[src/rtl/inv_addkey_mixcol_if.sv]
`default_nettype none
// ============================================================================
//  Module      : inv_addkey_mixcol_if
//  Description : Block-level bus for inv_addkey_mixcol. Carries the upstream
//                valid/ready handshake with state, round key and last-round
//                flag, and the downstream valid/ready handshake with the
//                round result.
//                  master : producer/consumer side (drives inValid, state,
//                           roundKey, lastRound, outReady)
//                  slave  : round engine side (drives inReady, outValid,
//                           nextState)
//  Revision    : 1.0  initial release
// ============================================================================
interface inv_addkey_mixcol_if;
  logic         inValid;
  logic         inReady;
  logic [127:0] state;
  logic [127:0] roundKey;
  logic         lastRound;
  logic         outValid;
  logic         outReady;
  logic [127:0] nextState;

  modport master (
    output inValid, state, roundKey, lastRound, outReady,
    input  inReady, outValid, nextState
  );

  modport slave (
    input  inValid, state, roundKey, lastRound, outReady,
    output inReady, outValid, nextState
  );
endinterface
`default_nettype wire

[src/rtl/inv_addkey_mixcol.sv]
`default_nettype none
// ============================================================================
//  Module      : inv_addkey_mixcol
//  Description : Decrypt-round back end. XORs the round key into the
//                InvSubByte output, then applies InvMixColumns column-serially
//                (COLS_PER_CYCLE columns per clock). On the final round the
//                mix is skipped and state^key is returned. One block in flight.
//  Ports       : clk        - clock, all flops on posedge
//                reset      - asynchronous active-high reset
//                bus.slave  - inValid/inReady/state/roundKey/lastRound in,
//                             outValid/outReady/nextState out
//                Byte s[r][c] = data[127-32c-8r -: 8].
//  Revision    : 1.0  initial release
// ============================================================================
module inv_addkey_mixcol #(
  parameter int COLS_PER_CYCLE = 1   // 1, 2 or 4
) (
  input  wire logic         clk,
  input  wire logic         reset,
  inv_addkey_mixcol_if.slave bus
);

  localparam logic [1:0] S_IDLE = 2'd0;
  localparam logic [1:0] S_MIX  = 2'd1;
  localparam logic [1:0] S_DONE = 2'd2;

  // Counter step; 4 columns per cycle wraps to 0, which is harmless because
  // the block leaves MIX on that same edge.
  localparam logic [1:0] C_STEP = 2'(COLS_PER_CYCLE % 4);
  // Counter value at which this cycle's columns include column 3.
  localparam logic [1:0] C_LAST = 2'(4 - COLS_PER_CYCLE);

  logic [1:0]   fsm_q, fsm_d;
  logic [1:0]   cnt_q, cnt_d;
  logic [127:0] work_q, work_d;
  logic [127:0] next_state_q, next_state_d;
  logic         out_valid_q, out_valid_d;

  // GF(2^8) helpers, reduction polynomial 0x11B.
  function automatic logic [7:0] xtime(input logic [7:0] x);
    return {x[6:0], 1'b0} ^ (x[7] ? 8'h1b : 8'h00);
  endfunction

  function automatic logic [31:0] inv_mix_col(input logic [31:0] col);
    logic [7:0] a  [4];
    logic [7:0] m2 [4];
    logic [7:0] m4 [4];
    logic [7:0] m8 [4];
    logic [7:0] x9 [4];
    logic [7:0] xb [4];
    logic [7:0] xd [4];
    logic [7:0] xe [4];
    for (int r = 0; r < 4; r++) begin
      a[r]  = col[31-8*r -: 8];
      m2[r] = xtime(a[r]);
      m4[r] = xtime(m2[r]);
      m8[r] = xtime(m4[r]);
      x9[r] = m8[r] ^ a[r];
      xb[r] = m8[r] ^ m2[r] ^ a[r];
      xd[r] = m8[r] ^ m4[r] ^ a[r];
      xe[r] = m8[r] ^ m4[r] ^ m2[r];
    end
    return {xe[0] ^ xb[1] ^ xd[2] ^ x9[3],
            x9[0] ^ xe[1] ^ xb[2] ^ xd[3],
            xd[0] ^ x9[1] ^ xe[2] ^ xb[3],
            xb[0] ^ xd[1] ^ x9[2] ^ xe[3]};
  endfunction

  assign bus.inReady   = (fsm_q == S_IDLE);
  assign bus.outValid  = out_valid_q;
  assign bus.nextState = next_state_q;

  // Columns are independent, so the mix is done in place in the work
  // register: each column is read and rewritten in the same cycle.
  always_comb begin
    fsm_d        = fsm_q;
    cnt_d        = cnt_q;
    work_d       = work_q;
    next_state_d = next_state_q;
    out_valid_d  = out_valid_q;
    case (fsm_q)
      S_IDLE: begin
        if (bus.inValid) begin
          work_d = bus.state ^ bus.roundKey;
          cnt_d  = 2'd0;
          if (bus.lastRound) begin
            next_state_d = bus.state ^ bus.roundKey;
            out_valid_d  = 1'b1;
            fsm_d        = S_DONE;
          end else begin
            fsm_d = S_MIX;
          end
        end
      end
      S_MIX: begin
        for (int k = 0; k < COLS_PER_CYCLE; k++) begin
          logic [1:0] col_idx;
          logic [6:0] base;
          col_idx = cnt_q + 2'(k);
          base    = 7'd127 - {col_idx, 5'd0};
          work_d[base -: 32] = inv_mix_col(work_q[base -: 32]);
        end
        cnt_d = cnt_q + C_STEP;
        if (cnt_q == C_LAST) begin
          next_state_d = work_d;
          out_valid_d  = 1'b1;
          fsm_d        = S_DONE;
        end
      end
      S_DONE: begin
        if (bus.outReady) begin
          out_valid_d = 1'b0;
          fsm_d       = S_IDLE;
        end
      end
      default: begin
        fsm_d       = S_IDLE;
        out_valid_d = 1'b0;
      end
    endcase
  end

  always_ff @(posedge clk or posedge reset) begin
    if (reset) begin
      fsm_q        <= S_IDLE;
      cnt_q        <= 2'd0;
      work_q       <= '0;
      next_state_q <= '0;
      out_valid_q  <= 1'b0;
    end else begin
      fsm_q        <= fsm_d;
      cnt_q        <= cnt_d;
      work_q       <= work_d;
      next_state_q <= next_state_d;
      out_valid_q  <= out_valid_d;
    end
  end

endmodule
`default_nettype wire

[src/flat_wrapper.sv]
// flat-port wrapper written by rule: the top's interface ports become plain ports
module inv_addkey_mixcol_flat 
#(
  parameter int COLS_PER_CYCLE = 1               
)
  (clk, reset, bus_inValid, bus_state, bus_roundKey, bus_lastRound, bus_outReady, bus_inReady, bus_outValid, bus_nextState);
  inv_addkey_mixcol_if bus_i ();
  input  wire logic clk;
  input  wire logic reset;
  input wire logic [$bits(bus_i.inValid)-1:0] bus_inValid;
  input wire logic [$bits(bus_i.state)-1:0] bus_state;
  input wire logic [$bits(bus_i.roundKey)-1:0] bus_roundKey;
  input wire logic [$bits(bus_i.lastRound)-1:0] bus_lastRound;
  input wire logic [$bits(bus_i.outReady)-1:0] bus_outReady;
  output wire logic [$bits(bus_i.inReady)-1:0] bus_inReady;
  output wire logic [$bits(bus_i.outValid)-1:0] bus_outValid;
  output wire logic [$bits(bus_i.nextState)-1:0] bus_nextState;
  assign bus_i.inValid = bus_inValid;
  assign bus_i.state = bus_state;
  assign bus_i.roundKey = bus_roundKey;
  assign bus_i.lastRound = bus_lastRound;
  assign bus_i.outReady = bus_outReady;
  assign bus_inReady = bus_i.inReady;
  assign bus_outValid = bus_i.outValid;
  assign bus_nextState = bus_i.nextState;
  inv_addkey_mixcol #(.COLS_PER_CYCLE(COLS_PER_CYCLE)) u_core (.clk(clk), .reset(reset), .bus(bus_i));
endmodule
[config.mk]
export PLATFORM = asap7
export DESIGN_NAME = inv_addkey_mixcol_flat
export DESIGN_NICKNAME = d
export VERILOG_FILES = /design/src/rtl/inv_addkey_mixcol_if.sv /design/src/rtl/inv_addkey_mixcol.sv /design/src/flat_wrapper.sv
export SDC_FILE = /design/constraint.sdc
export NUM_CORES = 1
export LEC_CHECK = 0
export ABC_CLOCK_PERIOD_IN_PS = 1880
export BUFFER_PORTS_ARGS = -buffer_cell BUFx3_ASAP7_75t_R
export CORE_UTILIZATION = 56
export CORNER = WC
export CTS_BUF_LIST = BUFx8_ASAP7_75t_R
export CTS_CLUSTER_SIZE = 8
export DETAILED_ROUTE_END_ITERATION = 12
export GPL_ROUTABILITY_DRIVEN = 1
export HOLD_SLACK_MARGIN = 8.0
export PLACE_DENSITY_LB_ADDON = 0.12
export SKIP_CTS_REPAIR_TIMING = 1
export SYNTH_ARGS = -nofsm -noshare
export SYNTH_HDL_FRONTEND = slang
export SYNTH_SLANG_ARGS = --single-unit
[constraint.sdc]
# times in ps, capacitances in fF
create_clock -name clk -period 1880 [get_ports clk]
set_input_delay 376 -clock clk [delete_from_list [all_inputs] [get_ports clk]]
set_output_delay 376 -clock clk [all_outputs]
set_load 0.5 [all_outputs]
; ---- Word-level counts from Yosys, hierarchy flattened
; Cells that the tools add are included.
; Widths: inputs -> output; s select.
[totals]
elab_cells = 104
ff_bits = 261
in_bits = 261
[classes]
reduce_logical = 6
shifts = 3
n_mux = 31
add_sub_neg = 3
n_eq_ne = 7
bitwise = 49
[ops]
columns = operator, n
row1 = $mux 128, 4
row2 = $pmux 128 s2, 2
row3 = $xor 8x8->8, 48
row4 = $shift 32x9->159 const A, 1
row5 = $shiftx 159x8->32, 1
row6 = $shiftx 32x9->159, 1
row7 = $bwmux 128, 1
row8 = $xor 128x128->128, 1
row9 = $mux 5, 12
row10 = $mux 2, 5
row11 = $neg 7->9, 1
row12 = $reduce_and 4->1, 2
row13 = $sub 7x7->7 const A, 1
row14 = $ne 2x2->1 const B, 3
row15 = $pmux 2 s3, 1
row16 = $eq 2x2->1 const B, 2
row17 = $mux 1, 4
row18 = $pmux 2 s2, 1
row19 = $pmux 1 s3, 1
row20 = $reduce_and 3->1, 1
row21 = $add 2x1->2 const B, 1
row22 = $eq 2x1->1 const B, 1
row23 = $logic_not 2->1, 1
row24 = $ne 2x1->1 const B, 1
row25 = other kinds (2), 2

; ---- Depth between registers and ports, before layout
; Gate-level depths: netlist (run 1).
[logic_depth]
word_depth = 17
ltp_mapped = 13
depth_no_buf = 10

; ---- Least setup slack after synthesis (run 1)
; Ideal clock, no wire load.
[synth_timing]
path_type = input-to-reg
from = in bus_inValid
to = reg u_core.next_state_q[107], in the netlist u_core.bus.nextState[107]
required_ps = 1842.1
setup_slack_ps = 1187.0
cell_stages = 7
arrival_ps = 655.1
path_buffers = 2
cell_sequence = OAI21x1 -> NOR2x1 -> OA21x2 -> BUFx2 -> BUFx2 -> OA211x2 -> AOI21x1
[synth_between]
elab_chain_cells = 2
[synth_lines]
columns = item, line_no
row1 = from (decl), flat_wrapper.sv:10  ; input wire logic [$bits(bus_i.inValid)-1:0] bus_inValid;
row2 = $ne 2x2->1 (no source line), -
row3 = $reduce_and 4->1 (no source line), -
row4 = to (signal assigned), inv_addkey_mixcol.sv:134  ; next_state_q <= next_state_d;
row5 = to (decl), inv_addkey_mixcol.sv:36  ; logic [127:0] next_state_q, next_state_d;
; No other way between the ends.
; A chain may end at the register's enable or synchronous reset.

; ---- Final worst setup path (run 1)
[layout_timing]
from = reg u_core.cnt_q[1]
to = reg u_core.next_state_q[47], in the netlist u_core.bus.nextState[47]
[layout_between]
elab_chain_cells = 15
word_cells_on_any_way = 71
cone_classes = add/sub: 2 / eq/ne: 2 / shift: 3 / mux: 15 / bitwise: 48 / reduce/logical: 1
[layout_lines]
columns = item, line_no
row1 = from (decl), inv_addkey_mixcol.sv:34  ; logic [1:0] cnt_q, cnt_d;
row2 = from (signal assigned), inv_addkey_mixcol.sv:132  ; cnt_q <= cnt_d;
row3 = $sub 7x7->7, inv_addkey_mixcol.sv:100  ; base = 7'd127 - {col_idx, 5'd0};
row4 = $shiftx 159x8->32, inv_addkey_mixcol.sv:101  ; work_d[base -: 32] = inv_mix_col(work_q[base -: 32]);
row5 = $xor 8x8->8 or $mux 5 (tied branches) (2 in series), inv_addkey_mixcol.sv:41  ; return {x[6:0], 1'b0} ^ (x[7] ? 8'h1b : 8'h00);
row6 = $mux 5 or $xor 8x8->8 (tied branches), inv_addkey_mixcol.sv:41
row7 = $xor 8x8->8, inv_addkey_mixcol.sv:41
row8 = "$xor 8x8->8, on equally long branches (2 in series)", "inv_addkey_mixcol.sv:59, inv_addkey_mixcol.sv:60, inv_addkey_mixcol.sv:61"
row9 = "$xor 8x8->8, on equally long branches (3 in series)", -
row10 = $shiftx 32x9->159, inv_addkey_mixcol.sv:101
row11 = $bwmux 128, inv_addkey_mixcol.sv:101
row12 = $mux 128, inv_addkey_mixcol.sv:104  ; if (cnt_q == C_LAST) begin
row13 = $pmux 128 s2, inv_addkey_mixcol.sv:81  ; case (fsm_q)
; Parallel ways exist; a longest one is shown, timed or not. The select of a mux whose other input is x is not followed.

==> impl_metrics.ini, run 1 <==
[status]
status = completed

[global_routing]
grtUsageTotal = 0.1477
overflow = 0
grt_max_degree = 102
grt_pass1_vias = 18680
grt_pass1_wl_um = 10790

[critical_path]
crit_required_ps = 1966
cp-end-kind = flop
crit_arrival_ps = 1158
worst_r2r_endpoint = u_core.bus.nextState[47]$_DFFE_PP0P_
reg2reg_from = u_core.cnt_q[1]$_DFFE_PP0P_
critPathMaxFanout = 53
worstSetupPathType = flop to flop
r2r_cells = 8
crit_path_start_kind = flop
r2r_setup_slack_ps = 807

[cells_and_area]
multi_input_area_um2 = 154.6
drive_above_1_share = 0.4482
fin_nets = 2766
fin_cells = 2670
fillers = 2663
area.sequential_um2 = 98.94
antennaDiodeCount = 0
synthToLayoutAreaGrowth_pct = 17.52

[floorplanning]
die_w_um = 24.19
rows = 81
die_height_um = 24.19
start_util = 0.5694
io_pins = 391
dieArea_um2 = 585.1
core_um2 = 484.2

[hold_path]
hold_start = u_core.bus.nextState[61]$_DFFE_PP0P_
hold_path_end = u_core.bus.nextState[61]$_DFFE_PP0P_
worstHoldPathCells = 1
holdCritPathClass = flop to flop

[drt]
viasPerCell = 7.796
detail_route.first_pass.iterations = 4
wl_per_cell_um = 2.733
drtIter0Drc = 684
drc = 0
drt-total-wl_um = 7297
ant_nets = 0
num_vias = 20810

[cts]
cts_sinks = 261
cts_tree = built
htreeDepth = 2
clock_latency_ps = 121
cts-root-buf = BUFx8
clk_pin_slew_ps = 20
clock_path_buffers = 3
cts_inserted_buffers = 38

[timing]
fin_crit_sh = 0.5705
max_freq_mhz = 932.4
hold_viol_final = 0
worst_pin_slew_ps = 302.5
slew_headroom = 0.05469
slew_viol_final = 0
finalSetupViolations = 0
fin_crit_ps = 1073
fin_skew_ps = 8.269
fin_tns_setup_ps = 0
rsz0062_at_grt = no

[placed_design]
dp_cells = 2627
port_buffers = 390
gp_congestion = 0.6082
dp_hpwl_um = 5465

[synthesis]
seq_area_frac_synth = 0.3589
yosys_warnings = 1
synth_area_per_cell_um2 = 0.1431
async_reset_ff_frac = 1.000
synth_cells = 1926
ys_types = 34
ys_ff_latch = 261
synth-main-ff-cell = DFFASRHQNx1
syn-cell-area_um2 = 275.7

[flow_run]
drv_cap = 0
-- synthesized netlist by cell type (3+ instances only) --
cell type | n | share of area
OR3x1 | 8 | 0.0025
XNOR2x1 | 61 | 0.039
XNOR2x2 | 133 | 0.077
OA22x2 | 45 | 0.024
AO22x2 | 11 | 0.0058
INVx1 | 250 | 0.040
AO22x1 | 38 | 0.018
AND3x1 | 9 | 0.0029
BUFx2 | 119 | 0.031
NOR2x2 | 18 | 0.0095
AO221x2 | 3 | 0.0017
OA21x2 | 151 | 0.056
AO221x1 | 3 | 0.0016
DFFASRHQNx1 | 261 | 0.36
AO32x1 | 28 | 0.012
OAI22x1 | 13 | 0.0069
AO21x1 | 174 | 0.055
XOR2x2 | 156 | 0.091
AND2x2 | 20 | 0.0063
OR2x2 | 3 | 0.00095
AOI21x1 | 41 | 0.017
BUFx3 | 5 | 0.0016
NOR2x1 | 14 | 0.0044
BUFx12f | 6 | 0.0057
AOI22x1 | 15 | 0.0079
OA211x2 | 128 | 0.054
NAND2x1 | 204 | 0.065
-- stage by stage --
stage / cell area, um^2 / hold slack, ps / setup slack [ps] / util
after floorplan: 287.1 / 78.71 / 235.2 / -
after global placement: 317.0 / 83.21 / 785.0 / 0.6546
after detailed placement: 317.0 / 83.85 / 780.7 / 0.6546
after CTS: 324.0 / 83.97 / 829.8 / 0.6691
after global routing: 324.0 / 86.40 / 774.9 / 0.6691
final: 324.0 / 84.06 / 807.5 / 0.6691
-- worst max-delay path by stage --
stage / start / end / cells past startpoint
after floorplan: reset / u_core.bus.nextState[0]$_DFFE_PP0P_ / 1
after global placement: bus_inValid / u_core.bus.nextState[44]$_DFFE_PP0P_ / 8
after detailed placement: bus_inValid / u_core.bus.nextState[51]$_DFFE_PP0P_ / 8
after CTS: u_core.cnt_q[1]$_DFFE_PP0P_ / u_core.bus.nextState[47]$_DFFE_PP0P_ / 8
after global routing: u_core.cnt_q[1]$_DFFE_PP0P_ / u_core.bus.nextState[47]$_DFFE_PP0P_ / 8
final: u_core.cnt_q[1]$_DFFE_PP0P_ / u_core.bus.nextState[47]$_DFFE_PP0P_ / 8
-- cell usage in the layout (no fill, tap or decap), types with 14 or more instances in the layout --
| cell | synthesis | layout |
|---|---|---|
| TIEHIx1 | 1 | 261 |
| OA211x2 | 128 | 128 |
| XNOR2x1 | 61 | 61 |
| INVx1 | 250 | 252 |
| AO21x1 | 174 | 173 |
| XNOR2x2 | 133 | 133 |
| OA21x2 | 151 | 151 |
| BUFx3 | 5 | 397 |
| OA22x2 | 45 | 45 |
| BUFx8 | 0 | 39 |
| NOR2x2 | 18 | 18 |
| AOI22x1 | 15 | 15 |
| NOR2x1 | 14 | 14 |
| DFFASRHQNx1 | 261 | 261 |
| AOI21x1 | 41 | 41 |
| XOR2x2 | 156 | 156 |
| AO22x1 | 38 | 38 |
| NAND2x1 | 204 | 204 |
| AO32x1 | 28 | 28 |
| AND2x2 | 20 | 20 |
-- sequential cells by signal, indices dropped and copies added, names as in the netlist --
signal                cells
u_core.fsm_q              2
u_core.work_q           128
u_core.cnt_q              2
u_core.bus.nextState    128
u_core.bus.outValid       1
-- worst max-delay path, stage by stage (launching register included) --
cell and delay [ps]:
DFFASRHQNx1 163, BUFx2 111, OR2x2 68, AND3x1 59, OR2x2 84, AO21x2 126, BUFx3 136, BUFx3 139
OA21x2 79
-- area by class of cell --
| type | instances | area share |
|---|---|---|
| Multi-Input combinational cell | 1280 | 0.4773 |
| Inverter | 251 | 0.03407 |
| Timing Repair Buffer | 412 | 0.1117 |
| Clock buffer | 39 | 0.02106 |
| Sequential cell | 261 | 0.3054 |
| Tie cell | 261 | 0.03524 |
| Clock inverter | 4 | 0.0006300 |
| Tap cell | 162 | 0.01458 |
-- per-layer routing --
layer / track usage / wire, um / share of wire
M2: 0.3544 / 2489 / 0.34
M3: 0.2840 / 3399 / 0.47
M4: 0.05249 / 1092 / 0.15
M5: 0.03910 / 316 / 0.043
M6: 0 / 0 / 0
M7: 0 / 0 / 0
-- kinds of logic (layout without fill, tap and decap cells) --
family | after synthesis | after routing | synth area share
AO/OA/AOI/OAI | 652 | 652 | 0.2614
buffers and inverters | 384 | 706 | 0.08012
XOR/XNOR | 352 | 352 | 0.2081
AND/OR/NAND/NOR | 276 | 276 | 0.09139
flip-flops | 261 | 261 | 0.3589
other | 1 | 261 | 0.0001587
Power of run 1 is not shown: default switching activity piles up to over one toggle a cycle in this logic, so the estimate is an artifact.
==> run 2, diff against run 1 <==
Settings changed: ABC_AREA from default to 1, ABC_CLOCK_PERIOD_IN_PS 1880 to 1087.
Clock period 1880 ps to 1087 ps, I/O delays scaled along.
==> impl_metrics.ini, run 2 <==
[cts]
cts_tree = built
clk_pin_slew_ps = 20
clock_latency_ps = 124
cts-root-buf = BUFx8
cts_inserted_buffers = 39
cts_sinks = 261
clock_path_buffers = 3
htreeDepth = 2

[timing]
fin_crit_sh = 0.8948
max_freq_mhz = 1028
slew_viol_final = 19
fin_tns_setup_ps = 0
worst_pin_slew_ps = 328.5
fin_crit_ps = 972.7
finalSetupViolations = 0
fin_ws_ps = 114.3
hold_viol_final = 0
fin_skew_ps = 9.530
slew_headroom = -0.02668
rsz0062_at_grt = no

[synthesis]
synth_comb_area_leader = compound AO/OA/AOI/OAI gates
ys_top_cells_by_count = NOR2x1 (407), AOI21x1 (393), INVx1 (305)
synth_area_per_cell_um2 = 0.1288
synth_cells = 2587
yosys-top-cells-area = DFFASRHQNx1 (30%), AOI21x1 (14%), NOR2x1 (11%)
synthSimpleGateAreaFrac = 0.2287
synth_fa_ha_area_frac = 0
synth-main-ff-cell = DFFASRHQNx1
yosys_warnings = 1
syn-cell-area_um2 = 333.1
synth_top_area_share = 0.2970
synth_xor_area_frac = 0.1258
async_reset_ff_frac = 1.000
synth_area_leader_cell = DFFASRHQNx1
synth_compound_area_frac = 0.2737
ys_types = 37
ys_ff_latch = 261
seq_area_frac_synth = 0.2970
post-synth-top-count-cell = NOR2x1

[drt]
viasPerCell = 7.816
wl_per_cell_um = 2.902
drt-total-wl_um = 9811
m3_length_um = 4583
route.m4.wl_um = 1475
m2_length_um = 3327
num_vias = 26430
top_layer_used = M5
drtIter0Drc = 444
ant_nets = 0
drc = 0
detail_route.first_pass.iterations = 4

[floorplanning]
die_w_um = 26.39
start_util = 0.5629
core_um2 = 591.8
rows = 90
die_height_um = 26.39
io_pins = 391
dieArea_um2 = 696.4

[hold_path]
worstHoldPathCells = 1
hold_start = u_core.work_q[1]$_DFFE_PP0P_
hold_path_end = u_core.work_q[1]$_DFFE_PP0P_
holdCritPathClass = flop to flop

[cells_and_area]
final_cell_mix = NOR2x1 (407), BUFx3 (397), AOI21x1 (393), INVx1 (304)
fillers = 3210
layout_commonest_cell = NOR2x1
area.sequential_um2 = 98.94
fin_nets = 3456
antennaDiodeCount = 0
synthToLayoutAreaGrowth_pct = 15.42
drive_above_1_share = 0.3068
multi_input_area_um2 = 209.3
final_area_um2 = 384.5

[critical_path]
worstSetupPathType = flop to flop
crit_required_ps = 1171
cp-end-kind = flop
worst_r2r_endpoint = u_core.bus.nextState[21]$_DFFE_PP0P_
r2r_cells = 14
r2r_setup_slack_ps = 114
reg2reg_from = u_core.cnt_q[1]$_DFFE_PP0P_
crit_arrival_ps = 1057
crit_path_start_kind = flop
critPathMaxFanout = 29

[global_routing]
overflow = 0
grt_max_degree = 79
grt_pass1_wl_um = 14260
grtUsageTotal = 0.1665
grt_pass1_vias = 23480

[status]
violations = slew limit
status = finished with violations

[placed_design]
port_buffers = 390
placed_area_um2 = 376.8
pre_cts_slack_ps = 143.3
gp_congestion = 0.6460
dp_hpwl_um = 7737

[flow_run]
drv_cap = 0
==> run 2: worst max-delay path, stage by stage (launching register included) <==
cell,delay (ps)
DFFASRHQNx1,162
INVx5,95
NOR2x2,111
AOI22x1,38
NAND2x1,78
NAND2x1,52
AOI21x1,44
NOR2x1,60
AOI21x1,50
NOR2x1,38
XOR2x2,59
NOR2x1,38
NOR2x1,36
AOI21x1,28
AOI21x1,27
==> run 2: area by class of cell <==
cell class | count | area share
Timing Repair Buffer | 429 | 0.09788
Tap cell | 180 | 0.01365
Tie cell | 261 | 0.02969
Clock buffer | 42 | 0.01911
Inverter | 318 | 0.03720
Sequential cell | 261 | 0.2573
Clock inverter | 5 | 0.0008722
Multi-Input combinational cell | 1885 | 0.5443
==> run 2: worst max-delay path by stage <==
stage / endpoint / cells after the start / start / slack (ps)
floorplan: u_core.bus.nextState[0]$_DFFE_PP0P_ / 1 / reset / 249
finish: u_core.bus.nextState[21]$_DFFE_PP0P_ / 14 / u_core.cnt_q[1]$_DFFE_PP0P_ / 114
global placement: u_core.work_q[21]$_DFFE_PP0P_ / 15 / u_core.cnt_q[0]$_DFFE_PP0P_ / 160
global route: u_core.work_q[69]$_DFFE_PP0P_ / 15 / u_core.cnt_q[0]$_DFFE_PP0P_ / 104
detailed placement: u_core.bus.nextState[21]$_DFFE_PP0P_ / 15 / u_core.cnt_q[0]$_DFFE_PP0P_ / 143
CTS: u_core.bus.nextState[21]$_DFFE_PP0P_ / 15 / u_core.cnt_q[0]$_DFFE_PP0P_ / 139
==> run 2: stage by stage <==
step | hold WS, ps | utilization | instances
2_1_floorplan | 79.07 | - | 2847
3_3_place_gp | 82.99 | 0.6367 | 3334
3_5_place_dp | 83.56 | 0.6367 | 3334
4_1_cts | 83.74 | 0.6497 | 3381
5_1_grt | 86.31 | 0.6497 | 3381
6_report | 84.19 | 0.6497 | 3381
==> run 2: logic make-up after synthesis <==
| kind of cell | Yosys count |
|---|---|
| simple gates | 837 |
| compound gates | 787 |
| buf+inv | 440 |
| xor+xnor | 261 |
| flops | 261 |
| other cells | 1 |
==> run 2: routing by layer <==
| metal | GRT usage | up-vias |
|---|---|---|
| M1 | - | 9264 |
| M2 | 0.3837 | 14550 |
| M3 | 0.3259 | 2244 |
| M4 | 0.06246 | 363 |
| M5 | 0.04556 | 0 |
| M6 | 0 | 0 |
| M7 | 0 | - |
Power of run 2 is left out for the same reason.
